[config.mk]
export PLATFORM = asap7
export DESIGN_NAME = compare_seq_nb
export DESIGN_NICKNAME = d
export VERILOG_FILES = /design/src/rtl/compare_pkg.sv /design/src/rtl/compare_chunk.sv /design/src/rtl/compare_seq_nb.sv
export SDC_FILE = /design/constraint.sdc
export NUM_CORES = 1
export LEC_CHECK = 0
export ABC_AREA = 1
export BUFFER_PORTS_ARGS = -buffer_cell BUFx2_ASAP7_75t_R
export CAP_MARGIN = 20
export CORE_MARGIN = 1.2
export CORE_UTILIZATION = 28
export CORNER = WC
export CTS_BUF_LIST = BUFx8_ASAP7_75t_R BUFx16f_ASAP7_75t_R
export DETAILED_ROUTE_END_ITERATION = 10
export SYNTH_ARGS = -nofsm -noshare
export SYNTH_HDL_FRONTEND = slang
export SYNTH_SLANG_ARGS = --single-unit
[constraint.sdc]
# times in ps, capacitances in fF
create_clock -name clk -period 510 [get_ports clk]
set_input_delay 25.5 -clock clk [delete_from_list [all_inputs] [get_ports clk]]
set_output_delay 25.5 -clock clk [all_outputs]
set_load 5 [all_outputs]
[src/rtl/compare_pkg.sv]
// Shared types and elaboration helpers for the chunk-serial magnitude comparator.
package compare_pkg;

    typedef enum logic [1:0] {
        IDLE = 2'd0,
        RUN  = 2'd1,
        DONE = 2'd2
    } state_t;

    function automatic int chunk_count(input int width, input int chunk);
        return width / chunk;
    endfunction

    // A single-chunk compare still needs a one-bit counter to keep the ports sane.
    function automatic int idx_width(input int nchunk);
        return ($clog2(nchunk) < 1) ? 1 : $clog2(nchunk);
    endfunction

endpackage

[src/rtl/compare_chunk.sv]
// Combinational CHUNK-bit unsigned compare: equality and greater-than of x against z.
module compare_chunk #(
    parameter int CHUNK = 8
) (
    input  logic [CHUNK-1:0] x,
    input  logic [CHUNK-1:0] z,
    output logic             eq,
    output logic             gt
);

    assign eq = (x == z);
    assign gt = (x > z);

endmodule

[src/rtl/compare_seq_nb.sv]
// Chunk-serial magnitude comparator: walks both operands MSB chunk first and stops
// at the first differing chunk, reporting equal / greater / less with a done pulse.
module compare_seq_nb
    import compare_pkg::*;
#(
    parameter int WIDTH  = 32,
    parameter int CHUNK  = 8,
    parameter int SIGNED = 0
) (
    input  logic             clk,
    input  logic             rst_n,
    input  logic             start,
    input  logic [WIDTH-1:0] a,
    input  logic [WIDTH-1:0] b,
    output logic             busy,
    output logic             done,
    output logic             y,
    output logic             gt,
    output logic             lt
);

    localparam int NCHUNK = chunk_count(WIDTH, CHUNK);
    localparam int IDX_W  = idx_width(NCHUNK);

    generate
        if ((CHUNK < 1) || (CHUNK > WIDTH) || ((WIDTH % CHUNK) != 0)) begin : g_bad_params
            $fatal(1, "compare_seq_nb: WIDTH must be a positive multiple of CHUNK");
        end
    endgenerate

    state_t             state_reg, state_next;
    logic [WIDTH-1:0]   a_sh_reg, a_sh_next;
    logic [WIDTH-1:0]   b_sh_reg, b_sh_next;
    logic [IDX_W-1:0]   idx_reg, idx_next;
    logic               y_reg, y_next;
    logic               gt_reg, gt_next;
    logic               lt_reg, lt_next;
    logic               chunk_eq;
    logic               chunk_gt;

    compare_chunk #(
        .CHUNK (CHUNK)
    ) u_chunk (
        .x  (a_sh_reg[WIDTH-1 -: CHUNK]),
        .z  (b_sh_reg[WIDTH-1 -: CHUNK]),
        .eq (chunk_eq),
        .gt (chunk_gt)
    );

    always_comb begin
        state_next = state_reg;
        a_sh_next  = a_sh_reg;
        b_sh_next  = b_sh_reg;
        idx_next   = idx_reg;
        y_next     = y_reg;
        gt_next    = gt_reg;
        lt_next    = lt_reg;
        case (state_reg)
            IDLE: begin
                if (start) begin
                    a_sh_next = a;
                    b_sh_next = b;
                    // Offset binary: flipping the sign bit makes two's-complement order unsigned.
                    if (SIGNED != 0) begin
                        a_sh_next[WIDTH-1] = ~a[WIDTH-1];
                        b_sh_next[WIDTH-1] = ~b[WIDTH-1];
                    end
                    idx_next   = '0;
                    y_next     = 1'b0;
                    gt_next    = 1'b0;
                    lt_next    = 1'b0;
                    state_next = RUN;
                end
            end
            RUN: begin
                if (!chunk_eq) begin
                    gt_next    = chunk_gt;
                    lt_next    = ~chunk_gt;
                    state_next = DONE;
                end else if (idx_reg == IDX_W'(NCHUNK - 1)) begin
                    y_next     = 1'b1;
                    state_next = DONE;
                end else begin
                    a_sh_next = a_sh_reg << CHUNK;
                    b_sh_next = b_sh_reg << CHUNK;
                    idx_next  = idx_reg + IDX_W'(1);
                end
            end
            DONE: begin
                state_next = IDLE;
            end
            default: begin
                state_next = IDLE;
            end
        endcase
    end

    always_ff @(posedge clk) begin
        if (!rst_n) begin
            state_reg <= IDLE;
            a_sh_reg  <= '0;
            b_sh_reg  <= '0;
            idx_reg   <= '0;
            y_reg     <= 1'b0;
            gt_reg    <= 1'b0;
            lt_reg    <= 1'b0;
        end else begin
            state_reg <= state_next;
            a_sh_reg  <= a_sh_next;
            b_sh_reg  <= b_sh_next;
            idx_reg   <= idx_next;
            y_reg     <= y_next;
            gt_reg    <= gt_next;
            lt_reg    <= lt_next;
        end
    end

    assign busy = (state_reg != IDLE);
    assign done = (state_reg == DONE);
    assign y    = y_reg;
    assign gt   = gt_reg;
    assign lt   = lt_reg;

endmodule

==> results of run 1 <==
## layout make-up
cell class / count / area (sq um)
Fill cell: 1092 / 153
Sequential cell: 71 / 20.7
Multi-Input combinational cell: 361 / 36.9
Inverter: 76 / 3.41
Tap cell: 110 / 3.21
Clock buffer: 11 / 1.92
Clock inverter: 3 / 0.146
Timing Repair Buffer: 81 / 6.23
## tightest hold or removal path: stages
cell     delay, ps
BUFx2           33
NAND2x1         23
AOI21x1         14
## how the worst max path moves through the flow
stage / end / slack, ps
after global routing: a_sh_reg[31]$_SDFFE_PN0P_ / 39
after floorplan: a_sh_reg[24]$_SDFFE_PN0P_ / 103
after detailed placement: a_sh_reg[8]$_SDFFE_PN0P_ / 70
after CTS: a_sh_reg[8]$_SDFFE_PN0P_ / 66
after global placement: b_sh_reg[12]$_SDFFE_PN0P_ / 68
final: a_sh_reg[8]$_SDFFE_PN0P_ / 57
## metal layers
layer	share of wire (%)	vias to the layer above	track usage, %
M2	44	2271	12.4
M1	-	1823	-
M7	0	-	0
M4	7.2	54	1.69
M5	4.5	0	1.88
M3	44	155	8.87
M6	0	0	0
## report_power, final
| part | total [mW] | internal, mW | switching, mW |
|---|---|---|---|
| logic | 0.110 | 0.0419 | 0.0678 |
| registers | 0.157 | 0.148 | 0.00824 |
| clock network | 0.102 | 0.0580 | 0.0438 |
| total | 0.369 | 0.248 | 0.120 |
## logic make-up after synthesis
kind of cell	count (synthesis)	share of synthesized area [%]
AOI/OAI and AO/OA	188	31.4
and+or+nand+nor	164	23.0
DFF	71	31.8
buffers and inverters	116	11.6
xor gates and xnor gates	6	1.52
adders and majority gates	3	0.605
## synthesized netlist by cell type
library cell,count,area share (%)
OR2x2,1,0.13
MAJx2,3,0.60
XOR2x1,2,0.54
NOR3x1,2,0.49
BUFx12f,5,2.0
NAND3x1,1,0.25
AO21x1,49,6.6
BUFx3,10,1.3
BUFx4f,1,0.18
NOR2x1,58,7.8
NAND2x1,80,11
NOR3x2,1,0.45
BUFx2,23,2.6
BUFx10,1,0.31
OA21x2,2,0.31
INVx2,3,0.27
AND2x2,17,2.3
NOR2x2,1,0.22
DFFHQNx1,71,32
INVx1,73,4.9
XOR2x2,4,0.99
AOI21x1,69,12
OAI21x1,68,12
NAND2x2,3,0.67
==> results.toml, run 1 <==
[global_route]
grt_max_degree = 90
track_usage_pct = 5.04
grt_pass1_vias = 4028
gr-total-overflow = 0
grt_pass1_wl_microns = 1970

[floorplanning]
core_area_sq_um = 225
dieArea_sq_um = 311
num_rows = 55
chipWidth_microns = 17.6
io_pins = 72
die_height_microns = 17.6
start_util_pct = 28.9

[logic_synthesis]
syn_nets = 615
synth_area_sq_um = 65.1
netlist_instances = 548
ys_warn_count = 1
ys_seq_area_share_pct = 31.8
synth_seq_cells = 71
synth.avg_cell_area_sq_um = 0.119
synth.distinct_cells = 24

[final_layout]
final_cell_mix = "80 x NAND2x1, 74 x INVx1, 73 x BUFx2, 71 x DFFHQNx1, 69 x AOI21x1"
mostFrequentLayoutCell = "NAND2x1"
nets = 667
utilization_pct = 32.2
syn2layout_area_growth_pct = 11.3
layout.cells.non_filler = 713
fin_area_sq_um = 72.5
antenna_cells = 0
drive_above_1_share_pct = 21.4

[clock_network]
cts.repair.resized = 0
cts_buffers = 9
ctsHoldBuffers = 0
htree_levels = 3
clk_pin_slew_worst_paths_ps = 22
cts_num_sinks = 71
clockBufferDepth = 2
cts_tree = "done"
cts_setup_buffers = 0
clk_latency_ps = 76
clock-root-buffer = "BUFx8"

[setup_path]
start_kind = "flip-flop"
critPathTopFamily = "simple AND/OR/NAND/NOR gates"
rr_startpoint = "b_sh_reg[28]$_SDFFE_PN0P_"
path_depth = 8
path_class = "flip-flop to flip-flop"
rr_endpoint = "a_sh_reg[8]$_SDFFE_PN0P_"
r2r_slack_ps = 57
slowest_stage = "DFFHQNx1"
cp.required_ps = 558
ff2ff_path_depth = 8
crit_path_max_fanout = 33
cp.buffers_inverters = 1
cp_data_arrival_time_ps = 500
critPathCaptureType = "flip-flop"
max_stage_delay_ps = 100
path_cells = "XOR2x2 > NOR2x1 > NAND2x2 > NOR3x2 > NOR2x2 > BUFx5 > NAND2x1 > AOI21x1"
startpoint = "b_sh_reg[28]$_SDFFE_PN0P_"

[timing]
max_slew_margin_pct = 24.3
final.setup.tns_ps = 0
worst_slack_ps = 57.3
slew_violations = 0
finalHoldViolCount = 0
clock_skew_ps = 4.15
fmax_mhz = 2210
finalCriticalPeriod_ps = 453
worst_pin_slew_ps = 242
period_share_pct = 88.8
setup_viol = 0
timing.hold.ws_ps = 3.40
rsz0062_at_grt = "no"

[run]
maxCapViolCount = 0

[place]
portBuffers = 71
dp_hpwl_microns = 865
preCtsSetupSlack_ps = 69.5
placed_area_sq_um = 70.4
routabilityCongestion = 0.518
dp_cells = 699

[min_path]
min_path_type = "input pin to flip-flop"
min_to = "idx_reg[1]$_SDFFE_PN0P_"
holdPathStages = 3
hp-start = "rst_n"

[pwr]
vdd_ir_drop_max_mv = 1.74
p_leak_nw = 781
finalPower_mw = 0.369
powerDensity_nw_per_um2 = 5090

[detailed_routing]
wl_m4_microns = 88
dr.pass1.iters = 4
via_count = 4303
vias_per_cell = 6.04
drc = 0
drt-total-wl_microns = 1230
wl_per_cell_microns = 1.72
drt_iter0_markers = 45
dr_wl_m3_microns = 535
ant_nets = 0
routedLengthm2_microns = 546

[status]
status = "completed"
Note: power is estimated with default switching activity, not from simulation.
==> run 2: changes to the inputs <==
- ABC_AREA: 1 -> unset
- CELL_PAD_IN_SITES_DETAIL_PLACEMENT: unset -> 0
- CELL_PAD_IN_SITES_GLOBAL_PLACEMENT: unset -> 1
- MAX_ROUTING_LAYER: unset -> M5
- PLACE_DENSITY_LB_ADDON: unset -> 0.1
==> run 2 against run 1 <==
Synthesized cell count shrank 18%; via count shrank 18%; non-clock buffer count grew 2; sequential power grew 30%; final area shrank 15%; combinational power grew 60%; critical path depth shrank 1; routed wire length shrank 8.5%; first-iteration DRC count grew 78%; global-route usage grew 1.5 points; final cell count shrank 20%; critical endpoint is now a_sh_reg[0]$_SDFFE_PN0P_.
==> results.toml, run 2 <==
[status]
status = "completed"

[detailed_routing]
dr.pass1.iters = 3
ant_nets = 0
drc = 0
via_count = 3511
drt_iter0_markers = 80
vias_per_cell = 6.15
wl_per_cell_microns = 1.97
drt-total-wl_microns = 1120

[final_layout]
drive_above_1_share_pct = 39.2
fillers = 985
antenna_cells = 0
mostFrequentLayoutCell = "BUFx2"
syn2layout_area_growth_pct = 6.36
multi_input_area_sq_um = 28.1
fin_area_sq_um = 61.5
final_cell_mix = "77 x BUFx2, 71 x DFFHQNx1, 66 x NOR2x1, 53 x NAND2x1, 50 x OA211x2"
regArea_sq_um = 20.7
utilization_pct = 30.6
nets = 529

[clock_network]
clk_pin_slew_worst_paths_ps = 23
cts_num_sinks = 71
clockBufferDepth = 2
htree_levels = 3
clock-root-buffer = "BUFx8"
clk_latency_ps = 76
cts_setup_buffers = 0
ctsHoldBuffers = 0
cts_buffers = 9
cts.repair.resized = 0
cts_tree = "done"

[pwr]
vdd_ir_drop_max_mv = 1.53
p_leak_nw = 678
powerDensity_nw_per_um2 = 8230
finalPower_mw = 0.506

[setup_path]
start_kind = "flip-flop"
crit_path_max_fanout = 31
cp.required_ps = 581
path_class = "flip-flop to flip-flop"
cp_data_arrival_time_ps = 552
rr_startpoint = "a_sh_reg[26]$_SDFFE_PN0P_"
critPathCaptureType = "flip-flop"
startpoint = "a_sh_reg[26]$_SDFFE_PN0P_"

[logic_synthesis]
synth.avg_cell_area_sq_um = 0.128
async_flop_share_pct = 0
synthTopCellsByArea = "DFFHQNx1 36%, OA211x2 10%, NOR2x1 10%"
ys_seq_area_share_pct = 35.8
ys_warn_count = 1
synth_seq_cells = 71
ys_dominant_reg_cell = "DFFHQNx1"
netlist_instances = 452
synth_top_area_share_pct = 35.8
syn_nets = 519
yosysTopAreaCell = "DFFHQNx1"
synth.most_common_cell = "DFFHQNx1"
synth.distinct_cells = 29
synth_area_sq_um = 57.8
yosys-top-cells-count = "71 x DFFHQNx1, 66 x NOR2x1, 56 x BUFx2"

[timing]
worst_pin_slew_ps = 262
finalHoldViolCount = 0
setup_viol = 0
rsz0062_at_grt = "no"
final.setup.tns_ps = 0
max_slew_margin_pct = 18.2
slew_violations = 0
fmax_mhz = 2080
finalCriticalPeriod_ps = 480
period_share_pct = 94.2
worst_slack_ps = 29.7
clock_skew_ps = 4.26

[floorplanning]
start_util_pct = 28.8
chipWidth_microns = 16.8
num_rows = 52
die_height_microns = 16.8
io_pins = 72
dieArea_sq_um = 281
core_area_sq_um = 201

[place]
placed_area_sq_um = 58.8
portBuffers = 71
routabilityCongestion = 0.546
dp_hpwl_microns = 795
preCtsSetupSlack_ps = 31.7

[min_path]
hp-start = "a[1]"
min_path_type = "input pin to flip-flop"

[global_route]
gr-total-overflow = 0
grt_pass1_vias = 3404
grt_max_degree = 63
grt_pass1_wl_microns = 1770
track_usage_pct = 6.53

[run]
maxCapViolCount = 0
## run 2: changes by cell type after synthesis, moves of 15 or more
cell	previous run	this run
AOI21x1	69	1
OAI21x1	68	2
INVx1	73	14
OA211x2	0	50
BUFx2	23	56
NAND2x1	80	53
BUFx6f	0	23
AND3x1	0	17
OA21x2	2	19
AND2x2	17	2
## run 2: area by class of cell
class / count / area share [%]
clock buffer: 14 / 4.22
inverter: 14 / 0.996
clock inverter: 2 / 0.166
multi-input combinational: 283 / 45.7
sequential: 71 / 33.7
timing repair buffer: 83 / 10.3
tap: 104 / 4.93
## run 2: kinds of logic (layout without fill, tap and decap cells)
logic type,Yosys count,in the layout,share of synthesized area (%)
flops,71,71,35.8
simple gates,144,144,22.5
compound gates,130,130,23.6
fa+ha+maj,1,1,0.227
xor+xnor,8,8,2.27
buf+inv,98,113,15.6
## run 2: per-stage QoR
step | instances | hold WS (ps)
floorplan | 452 | 61.1
global placement | 555 | 88.1
detailed placement | 555 | 88.0
CTS | 571 | 1.71
global route | 571 | 0.544
finish | 571 | 5.28
## run 2: metal layers
metal / wire, microns / global-route usage (%) / share of wire [%]
M4: 80 / 2.12 / 7.1
M7: 0 / - / 0
M5: 68 / 2.72 / 6.1
M2: 533 / 12.4 / 47
M6: 0 / - / 0
M3: 442 / 7.81 / 39
## run 2: worst paths after layout
kind | to | slack, ps | cells past startpoint
worst min register to register | y$_SDFFE_PN0P_ | 102 | 2
worst max register to register | a_sh_reg[0]$_SDFFE_PN0P_ | 30 | 7
worst max-delay path | a_sh_reg[0]$_SDFFE_PN0P_ | 30 | 7
worst min-delay path | a_sh_reg[1]$_SDFFE_PN0P_ | 5 | 3
## run 2: power by group
group	total (mW)	internal, mW	switching (mW)
clock network	0.126	0.0783	0.0474
registers	0.204	0.179	0.0242
logic	0.176	0.0880	0.0879
total	0.506	0.345	0.159
## run 2: worst max-delay path, stage by stage (launching register included)
cell	delay (ps)
DFFHQNx1	98
XNOR2x2	55
AND4x1	58
AO21x2	55
AND3x4	88
BUFx2	59
NOR2x1	19
OA21x2	38
==> run 3: changes to the inputs <==
- CTS_BUF_LIST: BUFx8_ASAP7_75t_R BUFx16f_ASAP7_75t_R -> BUFx4_ASAP7_75t_R BUFx8_ASAP7_75t_R
==> run 3 against run 2 <==
Final cell count rose by 2.8%; largest power group unchanged; via count is 1.7% higher; clock skew grew 2.2 ps; fmax shrank 0.19%; largest cell class unchanged; critical endpoint is now a_sh_reg[7]$_SDFFE_PN0P_; critical path depth did not move; combinational power is essentially flat; critical path type unchanged; clock power fell by 25%; sequential power is essentially flat.
==> results.toml, run 3 (same netlist as run 2, synthesis figures left out) <==
[status]
status = "completed"

[clock_network]
clock-root-buffer = "BUFx4"
clk_latency_ps = 92
htree_levels = 3
cts_num_sinks = 71
cts.repair.resized = 0
cts_buffers = 9
clockBufferDepth = 2
cts_tree = "done"
clk_pin_slew_worst_paths_ps = 36

[floorplanning]
chipWidth_microns = 16.8
num_rows = 52
io_pins = 72
core_area_sq_um = 201
dieArea_sq_um = 281
start_util_pct = 28.8
die_height_microns = 16.8

[setup_path]
max_stage_delay_ps = 102
cp_data_arrival_time_ps = 569
r2r_slack_ps = 29
cp.required_ps = 597
path_class = "flip-flop to flip-flop"
critPathCaptureType = "flip-flop"
cp.buffers_inverters = 1
start_kind = "flip-flop"
slowest_stage = "DFFHQNx1"
path_cells = "XNOR2x2 > AND4x1 > AO21x2 > AND3x4 > BUFx2 > NOR2x1 > OA21x2"
critPathTopFamily = "simple AND/OR/NAND/NOR gates"
crit_path_max_fanout = 31

[global_route]
grt_pass1_wl_microns = 1790
grt_max_degree = 63
gr-total-overflow = 0
track_usage_pct = 6.59
grt_pass1_vias = 3491

[final_layout]
antenna_cells = 0
layout.cells.non_filler = 587
final_cell_mix = "93 x BUFx2, 71 x DFFHQNx1, 66 x NOR2x1, 53 x NAND2x1, 50 x OA211x2"
mostFrequentLayoutCell = "BUFx2"
fillers = 992
drive_above_1_share_pct = 41.4
syn2layout_area_growth_pct = 6.94
nets = 545

[timing]
period_share_pct = 94.4
worst_pin_slew_ps = 241
timing.hold.ws_ps = 7.77
max_slew_margin_pct = 24.6
fmax_mhz = 2080
rsz0062_at_grt = "no"
finalHoldViolCount = 0
clock_skew_ps = 6.48
finalCriticalPeriod_ps = 481
final.setup.tns_ps = 0
setup_viol = 0
slew_violations = 0

[pwr]
clock_power_share_pct = 20.0
switchingPower_mw = 0.158
seqPwrFrac_pct = 42.6
powerDensity_nw_per_um2 = 7700
p_comb_share_pct = 37.4
p_leak_nw = 674
p_int_mw = 0.317
vdd_ir_drop_max_mv = 1.37
switching_share_pct = 33.3

[run]
maxCapViolCount = 0

[detailed_routing]
dr.pass1.iters = 3
via_count = 3571
wl_per_cell_microns = 1.92
drc = 0
drt-total-wl_microns = 1130
vias_per_cell = 6.08
ant_nets = 0
drt_iter0_markers = 75

[min_path]
min_path_type = "input pin to flip-flop"

[place]
routabilityCongestion = 0.546
portBuffers = 71
dp_hpwl_microns = 795
dp_cells = 555
==> run 3: changes by cell type in the layout (fill, tap and decap cells not counted) <==
| cell | previous run | this run |
|---|---|---|
| BUFx8 | 13 | 4 |
| BUFx2 | 77 | 93 |
| INVx4 | 0 | 1 |
| BUFx4 | 0 | 10 |
| INVx1 | 15 | 14 |
| BUFx16f | 1 | 0 |
==> run 3: stage by stage <==
step                util (%)  cell area (sq um)  worst slack, ps  total power, mW
global route            30.8               61.8             14.4            0.497
detailed placement      29.3               58.8             31.7            0.386
finish                  30.8               61.8             28.8            0.476
CTS                     30.8               61.8             27.2            0.481
global placement        29.3               58.8             35.7            0.387
floorplan                  -               57.8             59.3            0.407
==> run 3: final cells by class <==
type | count | area, sq um | area share, %
repair buffers | 99 | 7.51 | 12.1
inverters | 14 | 0.612 | 0.991
flip-flops and latches | 71 | 20.7 | 33.5
clock inverters | 2 | 0.146 | 0.236
multi-input cells | 283 | 28.1 | 45.4
well taps | 104 | 3.03 | 4.91
clock buffers | 14 | 1.72 | 2.78
==> run 3: per-layer routing <==
metal  GRT usage (%)  up-vias  wire length (microns)
M6                 -        0                      0
M7                 -        -                      0
M5              2.66        0                     63
M1                 -     1529                      -
M2              12.3     1864                    526
M4              2.07       53                     80
M3              8.11      125                    457
==> run 3: worst reg2reg max path: stages, from the launching register on <==
cell,delay [ps]
DFFHQNx1,102
XNOR2x2,56
AND4x1,58
AO21x2,55
AND3x4,90
BUFx2,63
NOR2x1,17
OA21x2,37
==> run 3: path summary, 6_finish.rpt <==
| check | from | endpoint | cells past startpoint |
|---|---|---|---|
| worst max-delay path | a_sh_reg[26]$_SDFFE_PN0P_ | a_sh_reg[7]$_SDFFE_PN0P_ | 7 |
| worst min-delay path | a[9] | a_sh_reg[9]$_SDFFE_PN0P_ | 3 |
| worst max register to register | a_sh_reg[26]$_SDFFE_PN0P_ | a_sh_reg[7]$_SDFFE_PN0P_ | 7 |
| worst min register to register | y$_SDFFE_PN0P_ | y$_SDFFE_PN0P_ | 2 |
==> run 3: timing repair <==
action / CTS / global route
hold buffers: 16 / 0
endpoints found under the hold margin: 16 / 0
setup buffers: 0 / 0
==> run 3: power groups by stage <==
stage	Sequential, mW	Combinational, mW	Clock [mW]
2_1_floorplan	0.207	0.200	0
3_3_place_gp	0.209	0.178	0
3_5_place_dp	0.208	0.177	0
4_1_cts	0.203	0.180	0.0977
5_1_grt	0.205	0.190	0.102
6_report	0.203	0.178	0.0951
